==> src/rtl/basemul_seq.sv <==
// Job sequencer for one basemul_tomont unit: loads A and B from the source memories,
// runs the calculation, then drains the result pairs into the result memory.
module basemul_seq #(
  parameter int DEPTH = 8
) (
  input  logic             clk,
  input  logic             reset,
  input  logic             start,
  output logic             busy,
  output logic             finish,
  output logic             mem_a_rd,
  output logic [DEPTH-2:0] mem_a_addr,
  input  logic [31:0]      mem_a_data,
  output logic             mem_b_rd,
  output logic [DEPTH-2:0] mem_b_addr,
  input  logic [31:0]      mem_b_data,
  output logic             set,
  output logic             readin_a,
  output logic             readin_b,
  output logic             cal_en,
  output logic             readout,
  output logic             full_in_a,
  output logic             full_in_b,
  output logic [15:0]      dina_1,
  output logic [15:0]      dina_2,
  output logic [15:0]      dinb_1,
  output logic [15:0]      dinb_2,
  output logic [DEPTH-1:0] ina_index,
  output logic [DEPTH-1:0] inb_index,
  input  logic             readin_a_ok,
  input  logic             readin_b_ok,
  input  logic             done,
  input  logic [15:0]      dout_1,
  input  logic [15:0]      dout_2,
  input  logic [DEPTH-1:0] out_index,
  input  logic             dout_valid,
  output logic             wr_en,
  output logic [DEPTH-2:0] wr_addr,
  output logic [31:0]      wr_data
);

  localparam int              NPAIR_I = 1 << (DEPTH - 1);
  localparam logic [DEPTH-1:0] NPAIR  = DEPTH'(NPAIR_I);
  localparam logic [DEPTH-1:0] LAST   = DEPTH'(NPAIR_I - 1);

  typedef enum logic [3:0] {
    S_IDLE, S_SET, S_LOAD_A, S_END_A, S_LOAD_B, S_END_B, S_CALC, S_DRAIN, S_FIN
  } state_t;

  state_t           r_state, w_next;
  logic [DEPTH-1:0] r_ca, r_cb, r_cw;
  logic             r_rd_a, r_rd_b;
  logic [DEPTH-2:0] r_addr_a, r_addr_b;
  logic [15:0]      r_dina_1, r_dina_2, r_dinb_1, r_dinb_2;
  logic [DEPTH-1:0] r_ina_index, r_inb_index;
  logic             w_unused;

  // The result address is the pair index, so the even/odd bit of out_index is dropped.
  assign w_unused = out_index[0];

  // NOTE: every output and next-state value gets a default before the case so that
  // no path leaves a signal unassigned, which would otherwise infer a latch.
  always_comb begin
    w_next     = r_state;
    busy       = (r_state != S_IDLE);
    finish     = 1'b0;
    mem_a_rd   = 1'b0;
    mem_a_addr = '0;
    mem_b_rd   = 1'b0;
    mem_b_addr = '0;
    set        = 1'b0;
    readin_a   = 1'b0;
    readin_b   = 1'b0;
    cal_en     = 1'b0;
    readout    = 1'b0;
    full_in_a  = 1'b0;
    full_in_b  = 1'b0;
    wr_en      = 1'b0;
    wr_addr    = '0;
    wr_data    = '0;
    case (r_state)
      S_IDLE: if (start) w_next = S_SET;
      S_SET: begin
        set    = 1'b1;
        w_next = S_LOAD_A;
      end
      S_LOAD_A: begin
        readin_a = 1'b1;
        if (readin_a_ok && (r_ca < NPAIR)) begin
          mem_a_rd   = 1'b1;
          mem_a_addr = r_ca[DEPTH-2:0];
          if (r_ca == LAST) w_next = S_END_A;
        end
      end
      S_END_A: begin
        readin_a  = 1'b1;
        full_in_a = 1'b1;
        w_next    = S_LOAD_B;
      end
      S_LOAD_B: begin
        readin_b = 1'b1;
        if (readin_b_ok && (r_cb < NPAIR)) begin
          mem_b_rd   = 1'b1;
          mem_b_addr = r_cb[DEPTH-2:0];
          if (r_cb == LAST) w_next = S_END_B;
        end
      end
      S_END_B: begin
        readin_b  = 1'b1;
        full_in_b = 1'b1;
        w_next    = S_CALC;
      end
      S_CALC: begin
        cal_en = 1'b1;
        if (done) w_next = S_DRAIN;
      end
      S_DRAIN: begin
        readout = 1'b1;
        if (dout_valid) begin
          wr_en   = 1'b1;
          wr_addr = out_index[DEPTH-1:1];
          wr_data = {dout_2, dout_1};
          if (r_cw == LAST) w_next = S_FIN;
        end
      end
      S_FIN: begin
        finish = 1'b1;
        w_next = S_IDLE;
      end
      default: w_next = S_IDLE;
    endcase
  end

  // NOTE: sequential state uses non-blocking assignments so every register samples
  // the pre-edge values, independent of statement order.
  always_ff @(posedge clk or negedge reset) begin
    if (!reset) begin
      r_state <= S_IDLE;
      r_ca    <= '0;
      r_cb    <= '0;
      r_cw    <= '0;
    end else begin
      r_state <= w_next;
      if (r_state == S_FIN) begin
        r_ca <= '0;
        r_cb <= '0;
        r_cw <= '0;
      end else begin
        if (mem_a_rd) r_ca <= r_ca + DEPTH'(1);
        if (mem_b_rd) r_cb <= r_cb + DEPTH'(1);
        if (wr_en)    r_cw <= r_cw + DEPTH'(1);
      end
    end
  end

  // Source memories answer one cycle after the strobe; the flag and address follow along.
  always_ff @(posedge clk or negedge reset) begin
    if (!reset) begin
      r_rd_a      <= 1'b0;
      r_rd_b      <= 1'b0;
      r_addr_a    <= '0;
      r_addr_b    <= '0;
      r_dina_1    <= '0;
      r_dina_2    <= '0;
      r_dinb_1    <= '0;
      r_dinb_2    <= '0;
      r_ina_index <= '0;
      r_inb_index <= '0;
    end else begin
      r_rd_a   <= mem_a_rd;
      r_rd_b   <= mem_b_rd;
      r_addr_a <= mem_a_addr;
      r_addr_b <= mem_b_addr;
      if (r_rd_a) begin
        r_dina_1    <= mem_a_data[15:0];
        r_dina_2    <= mem_a_data[31:16];
        r_ina_index <= {r_addr_a, 1'b0};
      end
      if (r_rd_b) begin
        r_dinb_1    <= mem_b_data[15:0];
        r_dinb_2    <= mem_b_data[31:16];
        r_inb_index <= {r_addr_b, 1'b0};
      end
    end
  end

  assign dina_1    = r_dina_1;
  assign dina_2    = r_dina_2;
  assign dinb_1    = r_dinb_1;
  assign dinb_2    = r_dinb_2;
  assign ina_index = r_ina_index;
  assign inb_index = r_inb_index;

endmodule
==> config.mk <==
export PLATFORM = asap7
export DESIGN_NAME = basemul_seq
export DESIGN_NICKNAME = d
export VERILOG_FILES = /design/src/rtl/basemul_seq.sv
export SDC_FILE = /design/constraint.sdc
export NUM_CORES = 1
export LEC_CHECK = 0
export ABC_AREA = 1
export CORE_ASPECT_RATIO = 0.75
export CORE_MARGIN = 1.5
export CORE_UTILIZATION = 50
export CORNER = BC
export CTS_BUF_LIST = BUFx8_ASAP7_75t_R
export DETAILED_ROUTE_END_ITERATION = 6
export DONT_BUFFER_PORTS = 1
export PLACE_DENSITY = 0.66
export SLEW_MARGIN = 10
export SYNTH_ARGS = -nofsm -noshare
export SYNTH_HDL_FRONTEND = slang
export SYNTH_SLANG_ARGS = --single-unit
==> constraint.sdc <==
# times in ps, capacitances in fF
create_clock -name clk -period 320 [get_ports clk]
set_input_delay 0 -clock clk [delete_from_list [all_inputs] [get_ports clk]]
set_output_delay 0 -clock clk [all_outputs]
set_load 2 [all_outputs]
==> metrics.txt, run 1 <==
# TYPE chip_impl_metric gauge
chip_impl_metric{name="switching_share",unit="%"} 37.6
chip_impl_metric{name="fill_cells",unit=""} 786
chip_impl_metric{name="report.final.setup_viol",unit=""} 0
chip_impl_metric{name="area_fraction_in_compound_gates_after_synthesis",unit="%"} 13.9
chip_impl_info{name="worst-setup-path-type",value="reg -> reg"} 1
chip_impl_metric{name="path_max_fanout",unit=""} 13
chip_impl_metric{name="share_of_the_cycle_needed_by_the_critical_path_after_routing",unit="%"} 78.2
chip_impl_metric{name="finalWeightedCongestion",unit=""} 0.545
chip_impl_metric{name="yosysWarnings",unit=""} 1
chip_impl_metric{name="num_antenna_cells",unit=""} 0
chip_impl_metric{name="seq_area_frac_synth",unit="%"} 53.2
chip_impl_metric{name="detailed_place_hpwl",unit="mm"} 1.39
chip_impl_metric{name="cts_sinks",unit=""} 122
chip_impl_metric{name="design.core.area",unit="um2"} 168
chip_impl_metric{name="synthToLayoutAreaGrowth",unit="%"} 36.7
chip_impl_metric{name="power.share.clock",unit="%"} 21.4
chip_impl_info{name="critical_path.cell_chain",value="NAND2x2, INVx3, AND3x2, INVx1, OA21x2, OA21x2"} 1
chip_impl_metric{name="nNetsFinal",unit=""} 1126
chip_impl_metric{name="rrSetupSlack",unit="ps"} 70
chip_impl_info{name="hold_path_class",value="in -> async"} 1
chip_impl_info{name="topRoutingLayerUsed",value="M5"} 1
chip_impl_metric{name="global_route.overflow_total",unit=""} 0
chip_impl_metric{name="drt-total-wl",unit="mm"} 2.19
chip_impl_metric{name="fin_worst_hold_slack",unit="ps"} -4.76
chip_impl_metric{name="postCtsSetupBuffers",unit=""} 0
chip_impl_metric{name="worstRegToRegCells",unit=""} 6
chip_impl_metric{name="num_rows",unit=""} 41
chip_impl_info{name="rsz0062_at_grt",value="no"} 1
chip_impl_metric{name="grtUsageTotal",unit="%"} 8.97
chip_impl_info{name="crit-reg2reg-capture",value="r_cb[2]"} 1
chip_impl_metric{name="h-tree-depth",unit=""} 4
chip_impl_metric{name="grt_first_pass_wirelength",unit="mm"} 3.04
chip_impl_info{name="critical_path.endpoint",value="r_cb[2]"} 1
chip_impl_metric{name="synth_cells",unit=""} 608
chip_impl_metric{name="m4WireLength",unit="um"} 311
chip_impl_metric{name="fin_worst_skew",unit="ps"} 3.52
chip_impl_metric{name="yosys.area_share.adder",unit="%"} 0
chip_impl_metric{name="postLayoutCoreUtil",unit="%"} 70.7
chip_impl_metric{name="setup_tns",unit="ps"} 0
chip_impl_metric{name="fmax",unit="MHz"} 4000
chip_impl_metric{name="vdd.ir_drop.worst",unit="V"} 0.00959
chip_impl_metric{name="clock_buffer_count_from_cts",unit=""} 17
chip_impl_metric{name="clk_latency",unit="ps"} 47
chip_impl_metric{name="slowest_stage_delay_cp",unit="ps"} 68
chip_impl_metric{name="combPwrFrac",unit="%"} 43.2
chip_impl_metric{name="yosys.area_share.simple",unit="%"} 23.8
chip_impl_metric{name="p_sw",unit="uW"} 932
chip_impl_metric{name="numPortBuffers",unit=""} 0
chip_impl_info{name="endpoint_kind",value="register"} 1
chip_impl_metric{name="worst_pin_slew",unit="ps"} 252
chip_impl_metric{name="pwr-share-seq",unit="%"} 35.3
chip_impl_metric{name="routed_length_per_placed_instance",unit="um"} 1.97
chip_impl_metric{name="final_antenna_net_count",unit=""} 0
chip_impl_metric{name="post_synth_xor_area_fraction",unit="%"} 0
chip_impl_metric{name="die_width",unit="um"} 18.2
chip_impl_metric{name="seqCellArea",unit="um2"} 46.2
chip_impl_metric{name="timing.max_slew.rel_slack",unit="%"} 21.1
chip_impl_metric{name="design.portCount",unit=""} 256
chip_impl_metric{name="drt_drc_violations_left",unit=""} 0
chip_impl_info{name="post-synth-top-area-cell",value="DFFASRHQNx1_ASAP7_75t_R"} 1
chip_impl_info{name="clock_tree_from_tritoncts",value="done"} 1
chip_impl_info{name="cpMostUsedCell",value="OA21x2_ASAP7_75t_R"} 1
chip_impl_metric{name="drt_pre_antenna_iters",unit=""} 4
chip_impl_metric{name="routed-via-count",unit=""} 6967
chip_impl_info{name="start_kind",value="register"} 1
chip_impl_metric{name="asyncSetResetFlopFracSynth",unit="%"} 100
chip_impl_metric{name="power.density",unit="mW/mm2"} 20900
chip_impl_metric{name="initial_core_util",unit="%"} 51.7
chip_impl_info{name="run_status",value="finished, violations left"} 1
chip_impl_metric{name="power_leakage",unit="uW"} 0.0550
chip_impl_metric{name="avgSynthCellArea",unit="um2"} 0.143
chip_impl_metric{name="first_global_vias",unit=""} 5935
chip_impl_metric{name="die_y",unit="um"} 14.4
chip_impl_metric{name="die-area",unit="um2"} 263
chip_impl_metric{name="cp_data_required_time",unit="ps"} 352
chip_impl_metric{name="final.min_clock_period",unit="ps"} 250
chip_impl_info{name="worstSetupStartpoint",value="r_state[1]"} 1
chip_impl_info{name="timing.critical_path.slowest_stage_cell",value="DFFASRHQNx1_ASAP7_75t_R"} 1
chip_impl_info{name="synthFlopType",value="DFFASRHQNx1_ASAP7_75t_R"} 1
chip_impl_metric{name="multi_input_comb_area",unit="um2"} 32.7
chip_impl_metric{name="pin_count_of_the_biggest_net_entering_global_routing",unit=""} 123
chip_impl_metric{name="post-synth-top-area-fraction",unit="%"} 53.2
chip_impl_metric{name="worst-endpoint-arrival",unit="ps"} 282
chip_impl_metric{name="syn_area",unit="um2"} 86.9
chip_impl_info{name="rr_startpoint",value="r_state[1]"} 1
chip_impl_metric{name="cellInternalPower",unit="uW"} 1540
chip_impl_metric{name="cts_hold_repair.buffers",unit=""} 164
chip_impl_metric{name="final_hold_vio_count",unit=""} 6
chip_impl_metric{name="route.layer.m2.wl",unit="um"} 661
chip_impl_metric{name="drv_slew",unit=""} 0
chip_impl_metric{name="m3WireLength",unit="mm"} 1.03
chip_impl_metric{name="cap_viol_max_count",unit=""} 0
chip_impl_metric{name="drive_above_1_share",unit="%"} 42.3
chip_impl_info{name="failing_checks",value="negative hold slack"} 1
chip_impl_metric{name="yosysUniqueCellTypes",unit=""} 30
chip_impl_metric{name="clock_path_buffers",unit=""} 2
chip_impl_info{name="synthTopCellsByArea",value="DFFASRHQNx1_ASAP7_75t_R, NAND2x1_ASAP7_75t_R, OA21x2_ASAP7_75t_R"} 1
chip_impl_info{name="synth_comb_area_leader",value="simple AND/OR/NAND/NOR gates"} 1
chip_impl_metric{name="detailedRoute.firstIterationViolations",unit=""} 146
chip_impl_metric{name="clkTransAtPathRegs",unit="ps"} 12
chip_impl_metric{name="yosys_register_bits",unit=""} 122
chip_impl_info{name="cts-root-buf",value="BUFx8_ASAP7_75t_R"} 1
chip_impl_metric{name="routed_via_density",unit=""} 6.28
[cells by family after synthesis]
kind of cell	after synthesis
compound gates	114
buf+inv	150
flops	122
other cells	2
simple gates	220
[final cells by class]
cell class	count	share of cell area (%)
inverter	117	4.43
tap	82	2.01
clock buffer	18	2.65
timing repair buffer	299	18.7
multi-input combinational	334	27.6
tie	124	4.57
sequential	122	38.9
clock inverter	14	1.17
[worst min-delay path by stage]
stage	endpoint	cells after the start	slack, ps
floorplan	dina_1[0]	0	-17
global placement	inb_index[5]	0	-9
detailed placement	r_state[3]	0	-9
CTS	dinb_2[10]	3	-24
global route	dina_1[3]	5	0.08
finish	dinb_2[4]	4	-5
[synthesized netlist by cell type (8+ instances only)]
cell                     instances
DFFASRHQNx1_ASAP7_75t_R        122
INVx1_ASAP7_75t_R              110
NAND2x1_ASAP7_75t_R             85
OA21x2_ASAP7_75t_R              70
AND3x1_ASAP7_75t_R              59
NOR2x1_ASAP7_75t_R              40
BUFx2_ASAP7_75t_R               29
AO21x1_ASAP7_75t_R              19
AND2x2_ASAP7_75t_R              10
OAI21x1_ASAP7_75t_R              9
AOI21x1_ASAP7_75t_R              8
NAND2x2_ASAP7_75t_R              8
[stage by stage]
| stage | cell area [um2] | instances | total power [uW] | setup slack [ps] |
|---|---|---|---|---|
| global route | 119 | 1110 | 2560 | 61.3 |
| CTS | 109 | 978 | 2400 | 72.4 |
| floorplan | 92.2 | 730 | 1570 | 132 |
| global placement | 92.4 | 782 | 1620 | 77.1 |
| finish | 119 | 1110 | 2480 | 69.7 |
| detailed placement | 92.4 | 782 | 1630 | 75.3 |
[sequential cells by signal, summed over array words and instances (netlist names)]
signal and count:
dinb_1 16, r_cb 8, r_rd_a 1, r_state 4, dina_1 16, ina_index 7, r_addr_b 7, r_addr_a 7
r_rd_b 1, dina_2 16, r_ca 8, inb_index 7, dinb_2 16, r_cw 8
[layer usage]
| metal | global-route usage [%] | vias up |
|---|---|---|
| M4 | 4.38 | 196 |
| M7 | 0 | - |
| M5 | 4.98 | 0 |
| M6 | 0 | 0 |
| M3 | 16.6 | 546 |
| M1 | - | 2569 |
| M2 | 18.8 | 3656 |
[power groups by stage]
stage,registers (uW),logic (uW),clock network (uW)
after floorplan,859,713,0
after global placement,877,748,0
after detailed placement,881,754,0
after CTS,871,995,537
after global routing,885,1120,555
final,875,1070,531
[worst max-delay path: cells and delay by family, from the launching register on]
kind | cells | cell delay, ps
flops | 1 | 68
compound gates | 2 | 40
simple gates | 2 | 59
buf+inv | 2 | 61
[layout by cell type (no fill, tap or decap), types with 6 or more instances in the layout]
cell,instances
DFFASRHQNx1_ASAP7_75t_R,122
AO21x1_ASAP7_75t_R,19
BUFx2_ASAP7_75t_R,294
NAND2x1_ASAP7_75t_R,85
AOI21x1_ASAP7_75t_R,8
INVx2_ASAP7_75t_R,6
OAI21x1_ASAP7_75t_R,9
OA21x2_ASAP7_75t_R,70
NAND2x2_ASAP7_75t_R,8
NOR2x1_ASAP7_75t_R,40
TIEHIx1_ASAP7_75t_R,122
AND3x1_ASAP7_75t_R,59
AND2x2_ASAP7_75t_R,10
INVx1_ASAP7_75t_R,111
BUFx8_ASAP7_75t_R,20
(Power assumes the default switching activity.)
==> run 2, diff against run 1 <==
PLACE_DENSITY = 0.68   (was 0.66)
clock period = 230 ps   (was 320 ps; I/O delays follow)
==> metrics.txt, run 2 (synthesis gave the netlist of run 1 again) <==
# TYPE chip_impl_metric gauge
chip_impl_metric{name="final_antenna_net_count",unit=""} 0
chip_impl_info{name="clock_tree_from_tritoncts",value="done"} 1
chip_impl_metric{name="combPwrFrac",unit="%"} 44.3
chip_impl_metric{name="setup_tns",unit="ps"} 0
chip_impl_metric{name="routed-via-count",unit=""} 6987
chip_impl_metric{name="clock_buffer_count_from_cts",unit=""} 17
chip_impl_metric{name="initial_core_util",unit="%"} 51.7
chip_impl_metric{name="timing.max_slew.rel_slack",unit="%"} 13.7
chip_impl_metric{name="worst_pin_slew",unit="ps"} 276
chip_impl_metric{name="die_y",unit="um"} 14.4
chip_impl_info{name="worst-setup-path-type",value="reg -> out"} 1
chip_impl_metric{name="fill_cells",unit=""} 749
chip_impl_info{name="cpMostUsedCell",value="NOR2x2_ASAP7_75t_R"} 1
chip_impl_metric{name="final_hold_vio_count",unit=""} 3
chip_impl_metric{name="report.power.total",unit="uW"} 3510
chip_impl_metric{name="cap_viol_max_count",unit=""} 0
chip_impl_info{name="critical_path.cell_chain",value="NOR2x2, INVx2, NOR2x2, BUFx4, AND3x1"} 1
chip_impl_metric{name="cp_data_required_time",unit="ps"} 230
chip_impl_metric{name="grtUsagem3",unit="%"} 18.1
chip_impl_metric{name="drv_slew",unit=""} 0
chip_impl_metric{name="numPortBuffers",unit=""} 0
chip_impl_metric{name="path_max_fanout",unit=""} 40
chip_impl_info{name="rr_startpoint",value="r_state[0]"} 1
chip_impl_metric{name="power_leakage",unit="uW"} 0.0561
chip_impl_metric{name="drt_drc_violations_left",unit=""} 0
chip_impl_metric{name="final.min_clock_period",unit="ps"} 221
chip_impl_info{name="crit-reg2reg-capture",value="r_state[2]"} 1
chip_impl_metric{name="num_antenna_cells",unit=""} 0
chip_impl_metric{name="worst-endpoint-arrival",unit="ps"} 221
chip_impl_metric{name="seqCellArea",unit="um2"} 46.2
chip_impl_metric{name="slowest_stage_delay_cp",unit="ps"} 52
chip_impl_metric{name="drt-total-wl",unit="mm"} 2.28
chip_impl_metric{name="drt_pre_antenna_iters",unit=""} 4
chip_impl_info{name="layout.cells.most_common",value="BUFx2_ASAP7_75t_R"} 1
chip_impl_metric{name="clock_path_buffers",unit=""} 2
chip_impl_metric{name="h-tree-depth",unit=""} 4
chip_impl_metric{name="grt_first_pass_wirelength",unit="mm"} 3.14
chip_impl_metric{name="num_rows",unit=""} 41
chip_impl_metric{name="power.density",unit="mW/mm2"} 29200
chip_impl_metric{name="first_global_vias",unit=""} 5995
chip_impl_info{name="run_status",value="finished, violations left"} 1
chip_impl_metric{name="drive_above_1_share",unit="%"} 43.0
chip_impl_metric{name="detailedRoute.firstIterationViolations",unit=""} 171
chip_impl_info{name="endpoint_kind",value="primary output"} 1
chip_impl_metric{name="switching_share",unit="%"} 37.3
chip_impl_metric{name="worstRegToRegCells",unit=""} 11
chip_impl_metric{name="routed_via_density",unit=""} 6.23
chip_impl_metric{name="cellInternalPower",unit="uW"} 2200
chip_impl_metric{name="die-area",unit="um2"} 263
chip_impl_metric{name="die_width",unit="um"} 18.2
chip_impl_metric{name="routed_length_per_placed_instance",unit="um"} 2.03
chip_impl_metric{name="power.share.clock",unit="%"} 21.5
chip_impl_metric{name="vdd.ir_drop.worst",unit="V"} 0.0157
chip_impl_metric{name="fmax",unit="MHz"} 4520
chip_impl_info{name="start_kind",value="register"} 1
chip_impl_metric{name="share_of_the_cycle_needed_by_the_critical_path_after_routing",unit="%"} 96.1
chip_impl_metric{name="clkTransAtPathRegs",unit="ps"} 11
chip_impl_info{name="failing_checks",value="negative hold slack"} 1
chip_impl_metric{name="multi_input_comb_area",unit="um2"} 32.7
chip_impl_metric{name="grtUsageTotal",unit="%"} 9.32
chip_impl_metric{name="pin_count_of_the_biggest_net_entering_global_routing",unit=""} 123
chip_impl_metric{name="detailed_place.area",unit="um2"} 92.7
chip_impl_info{name="cts-root-buf",value="BUFx8_ASAP7_75t_R"} 1
chip_impl_info{name="rsz0062_at_grt",value="no"} 1
chip_impl_info{name="mostFrequentLayoutCells",value="BUFx2_ASAP7_75t_R, DFFASRHQNx1_ASAP7_75t_R, TIEHIx1_ASAP7_75t_R, INVx1_ASAP7_75t_R, NAND2x1_ASAP7_75t_R"} 1
chip_impl_metric{name="report.final.setup_viol",unit=""} 0
chip_impl_metric{name="clk_latency",unit="ps"} 47
chip_impl_metric{name="rrSetupSlack",unit="ps"} 10
chip_impl_metric{name="detailed_place_hpwl",unit="mm"} 1.44
chip_impl_metric{name="synthToLayoutAreaGrowth",unit="%"} 38.1
chip_impl_info{name="grt.busiest_layer",value="M2"} 1
chip_impl_metric{name="fin_worst_skew",unit="ps"} 2.85
chip_impl_metric{name="m2_usage",unit="%"} 18.6
chip_impl_metric{name="design_area",unit="um2"} 120
chip_impl_metric{name="fin_worst_hold_slack",unit="ps"} -0.793
chip_impl_metric{name="pwr-share-seq",unit="%"} 34.3
chip_impl_metric{name="p_sw",unit="uW"} 1310
chip_impl_metric{name="design.portCount",unit=""} 256
chip_impl_info{name="hold_path_class",value="in -> async"} 1
chip_impl_metric{name="cts_sinks",unit=""} 122
chip_impl_metric{name="design.core.area",unit="um2"} 168
chip_impl_metric{name="finalWeightedCongestion",unit=""} 0.543
chip_impl_metric{name="global_route.overflow_total",unit=""} 0
chip_impl_metric{name="postLayoutCoreUtil",unit="%"} 71.4
chip_impl_info{name="timing.critical_path.slowest_stage_cell",value="DFFASRHQNx1_ASAP7_75t_R"} 1
chip_impl_metric{name="global_routing_usage_on_m4",unit="%"} 4.95
chip_impl_metric{name="nNetsFinal",unit=""} 1138
==> run 2: cell type report <==
cell class                 count  share of cell area, %
sequential                   122                   38.6
tap                           82                   1.99
multi-input combinational    334                   27.3
inverter                     117                   4.39
clock buffer                  19                   2.77
timing repair buffer         311                   19.4
tie                          124                   4.52
clock inverter                13                   1.09
==> run 2: worst max path at each step <==
stage | startpoint | end | slack (ps)
global placement | r_state[1] | r_ca[4] | 24
CTS | r_state[3] | wr_data[6] | 4
global route | r_state[1] | wr_data[8] | 2
floorplan | r_state[3] | r_ca[4] | 42
detailed placement | r_state[1] | r_ca[4] | 21
finish | r_state[1] | wr_data[7] | 9
==> run 2: per-layer routing <==
| metal | vias up | wire [um] | part of all wire (%) |
|---|---|---|---|
| M1 | 2593 | - | - |
| M2 | 3635 | 671 | 29 |
| M4 | 195 | 317 | 14 |
| M3 | 564 | 1110 | 49 |
| M6 | 0 | 0 | 0 |
| M7 | - | 0 | 0 |
| M5 | 0 | 175 | 7.7 |
==> run 2: power by group through the flow <==
stage | Combinational (uW) | Clock [uW] | Sequential [uW]
final | 1550 | 753 | 1200
after global routing | 1620 | 788 | 1220
after CTS | 1420 | 763 | 1200
after floorplan | 993 | 0 | 1200
after detailed placement | 1060 | 0 | 1230
after global placement | 1050 | 0 | 1220
==> run 2: repair_timing <==
item                                    CTS  global route
hold endpoints to repair                210            59
hold buffers                            166           134
setup buffers                             4             1
endpoints found under the setup margin   39            38
==> run 2: critical path, delay by kind of cell (launching register included) <==
kind	cells	cell delay (ps)
buf+inv	2	53
simple gates	3	62
flops	1	52
==> run 2: per-stage QoR <==
stage / setup slack, ps / cells
after floorplan: 41.9 / 730
after global placement: 23.9 / 785
after detailed placement: 21.2 / 785
after CTS: 4.47 / 987
after global routing: 1.88 / 1122
final: 8.99 / 1122
==> run 3, diff against run 2 <==
GPL_TIMING_DRIVEN = 0   (was unset)
SKIP_CTS_REPAIR_TIMING = 1   (was unset)
==> metrics.txt, run 3 (synthesis gave the netlist of run 1 again) <==
# TYPE chip_impl_metric gauge
chip_impl_metric{name="fmax",unit="MHz"} 4570
chip_impl_metric{name="design_area",unit="um2"} 111
chip_impl_metric{name="clock_path_buffers",unit=""} 2
chip_impl_metric{name="design.portCount",unit=""} 256
chip_impl_metric{name="m3WireLength",unit="um"} 967
chip_impl_metric{name="cp_data_required_time",unit="ps"} 230
chip_impl_metric{name="drt_pre_antenna_iters",unit=""} 2
chip_impl_metric{name="multi_input_comb_area",unit="um2"} 32.7
chip_impl_metric{name="cap_viol_max_count",unit=""} 0
chip_impl_metric{name="die_y",unit="um"} 14.4
chip_impl_metric{name="switching_share",unit="%"} 37.4
chip_impl_info{name="hold_path_class",value="in -> reg"} 1
chip_impl_metric{name="routed-via-count",unit=""} 6512
chip_impl_metric{name="power.share.clock",unit="%"} 21.1
chip_impl_metric{name="report.final.setup_viol",unit=""} 0
chip_impl_metric{name="grtUsageTotal",unit="%"} 8.85
chip_impl_metric{name="worst-endpoint-arrival",unit="ps"} 219
chip_impl_info{name="run_status",value="finished, violations left"} 1
chip_impl_metric{name="power.density",unit="mW/mm2"} 30000
chip_impl_metric{name="die-area",unit="um2"} 263
chip_impl_metric{name="clkTransAtPathRegs",unit="ps"} 13
chip_impl_metric{name="fin_worst_hold_slack",unit="ps"} -21.7
chip_impl_metric{name="pin_count_of_the_biggest_net_entering_global_routing",unit=""} 123
chip_impl_metric{name="initial_core_util",unit="%"} 51.7
chip_impl_info{name="mostFrequentLayoutCells",value="BUFx2_ASAP7_75t_R, DFFASRHQNx1_ASAP7_75t_R, TIEHIx1_ASAP7_75t_R, INVx1_ASAP7_75t_R, NAND2x1_ASAP7_75t_R"} 1
chip_impl_metric{name="numPortBuffers",unit=""} 0
chip_impl_metric{name="num_antenna_cells",unit=""} 0
chip_impl_metric{name="final_antenna_net_count",unit=""} 0
chip_impl_metric{name="final.setup.worst_slack",unit="ps"} 11.3
chip_impl_metric{name="routed_via_density",unit=""} 6.43
chip_impl_info{name="rsz0062_at_grt",value="no"} 1
chip_impl_metric{name="setup_tns",unit="ps"} 0
chip_impl_metric{name="pwr-share-seq",unit="%"} 36.1
chip_impl_metric{name="final.min_clock_period",unit="ps"} 219
chip_impl_metric{name="critPathBufInv",unit=""} 2
chip_impl_metric{name="detailedPlace.worstSlack",unit="ps"} 29.2
chip_impl_metric{name="num_rows",unit=""} 41
chip_impl_metric{name="detailed_place_hpwl",unit="mm"} 1.54
chip_impl_metric{name="finalWeightedCongestion",unit=""} 0.539
chip_impl_metric{name="seqCellArea",unit="um2"} 46.2
chip_impl_metric{name="synthToLayoutAreaGrowth",unit="%"} 28.0
chip_impl_metric{name="cts_sinks",unit=""} 122
chip_impl_metric{name="detailedRoute.firstIterationViolations",unit=""} 112
chip_impl_info{name="layout.cells.most_common",value="BUFx2_ASAP7_75t_R"} 1
chip_impl_info{name="cts-root-buf",value="BUFx8_ASAP7_75t_R"} 1
chip_impl_info{name="worst-setup-path-type",value="reg -> out"} 1
chip_impl_info{name="failing_checks",value="negative hold slack"} 1
chip_impl_metric{name="share_of_the_cycle_needed_by_the_critical_path_after_routing",unit="%"} 95.1
chip_impl_metric{name="combPwrFrac",unit="%"} 42.8
chip_impl_info{name="worst_path_dominant_cell_family",value="simple AND/OR/NAND/NOR gates"} 1
chip_impl_metric{name="die_width",unit="um"} 18.2
chip_impl_metric{name="first_global_vias",unit=""} 5289
chip_impl_metric{name="detailed_place.area",unit="um2"} 94.6
chip_impl_metric{name="fin_worst_skew",unit="ps"} 3.09
chip_impl_info{name="endpoint_kind",value="primary output"} 1
chip_impl_metric{name="drt_drc_violations_left",unit=""} 0
chip_impl_metric{name="design.core.area",unit="um2"} 168
chip_impl_metric{name="drive_above_1_share",unit="%"} 36.2
chip_impl_metric{name="drv_slew",unit=""} 0
chip_impl_metric{name="cellInternalPower",unit="uW"} 2090
chip_impl_metric{name="p_sw",unit="uW"} 1250
chip_impl_metric{name="clk_latency",unit="ps"} 47
chip_impl_metric{name="global_route.overflow_total",unit=""} 0
chip_impl_metric{name="path_max_fanout",unit=""} 10
chip_impl_metric{name="worst_pin_slew",unit="ps"} 178
chip_impl_metric{name="nNetsFinal",unit=""} 1030
chip_impl_metric{name="fill_cells",unit=""} 901
chip_impl_info{name="clock_tree_from_tritoncts",value="done"} 1
chip_impl_metric{name="power_leakage",unit="uW"} 0.0513
chip_impl_metric{name="clock_buffer_count_from_cts",unit=""} 17
chip_impl_info{name="critical_path.cell_chain",value="INVx2, NAND2x2, NOR2x2, BUFx2, AND3x1"} 1
chip_impl_metric{name="routed_length_per_placed_instance",unit="um"} 2.08
chip_impl_metric{name="vdd.ir_drop.worst",unit="V"} 0.0133
chip_impl_info{name="timing.critical_path.slowest_stage_cell",value="DFFASRHQNx1_ASAP7_75t_R"} 1
chip_impl_info{name="start_kind",value="register"} 1
chip_impl_metric{name="slowest_stage_delay_cp",unit="ps"} 61
chip_impl_metric{name="timing.max_slew.rel_slack",unit="%"} 44.3
chip_impl_metric{name="route.layer.m2.wl",unit="um"} 667
chip_impl_metric{name="postLayoutCoreUtil",unit="%"} 66.2
chip_impl_metric{name="final_hold_vio_count",unit=""} 67
chip_impl_metric{name="drt-total-wl",unit="mm"} 2.11
chip_impl_metric{name="m4WireLength",unit="um"} 294
chip_impl_metric{name="rrSetupSlack",unit="ps"} 17
chip_impl_metric{name="grt_first_pass_wirelength",unit="mm"} 2.95
chip_impl_metric{name="h-tree-depth",unit=""} 4
## run 3: tightest hold or removal path, cell delays in order
cell and delay (ps):
BUFx2_ASAP7_75t_R 11, OA21x2_ASAP7_75t_R 15, BUFx2_ASAP7_75t_R 12
## run 3: layout make-up
cell class / instances / area share, %
tie cells: 124 / 4.88
plain buffers: 33 / 2.27
multi-input cells: 334 / 29.4
flip-flops and latches: 122 / 41.6
clock inverters: 13 / 0.865
well taps: 82 / 2.15
inverters: 117 / 4.73
clock buffers: 18 / 2.83
repair buffers: 170 / 11.2
## run 3: final timing paths
kind,depth (start not counted),end,start
max reg2reg,8,r_state[1],r_state[3]
min,3,dinb_1[0],mem_b_data[0]
min in group asynchronous,4,dinb_1[0],reset
max in group asynchronous,5,dina_1[8],reset
min reg2reg,1,r_ca[7],r_ca[7]
max,5,wr_data[8],r_state[2]
## run 3: power by group through the flow
| stage | clock, uW | combinational [uW] | sequential [uW] |
|---|---|---|---|
| CTS | 714 | 1090 | 1200 |
| global route | 738 | 1500 | 1220 |
| detailed placement | 0 | 1090 | 1220 |
| floorplan | 0 | 993 | 1200 |
| finish | 703 | 1430 | 1210 |
| global placement | 0 | 1080 | 1210 |
## run 3: stage by stage
| step | hold WS [ps] | total power [uW] | std cells |
|---|---|---|---|
| floorplan | -16.9 | 2190 | 730 |
| global placement | -8.97 | 2290 | 812 |
| detailed placement | -8.85 | 2310 | 812 |
| CTS | -65.9 | 3010 | 843 |
| global route | -24.0 | 3450 | 1013 |
| finish | -21.7 | 3340 | 1013 |
## run 3: per-layer routing
metal	track usage [%]	vias up	part of all wire [%]
M6	0	0	0
M4	5.67	190	14
M2	18.1	3439	32
M1	-	2376	-
M3	16.0	507	46
M7	0	-	0
M5	4.40	0	8.4
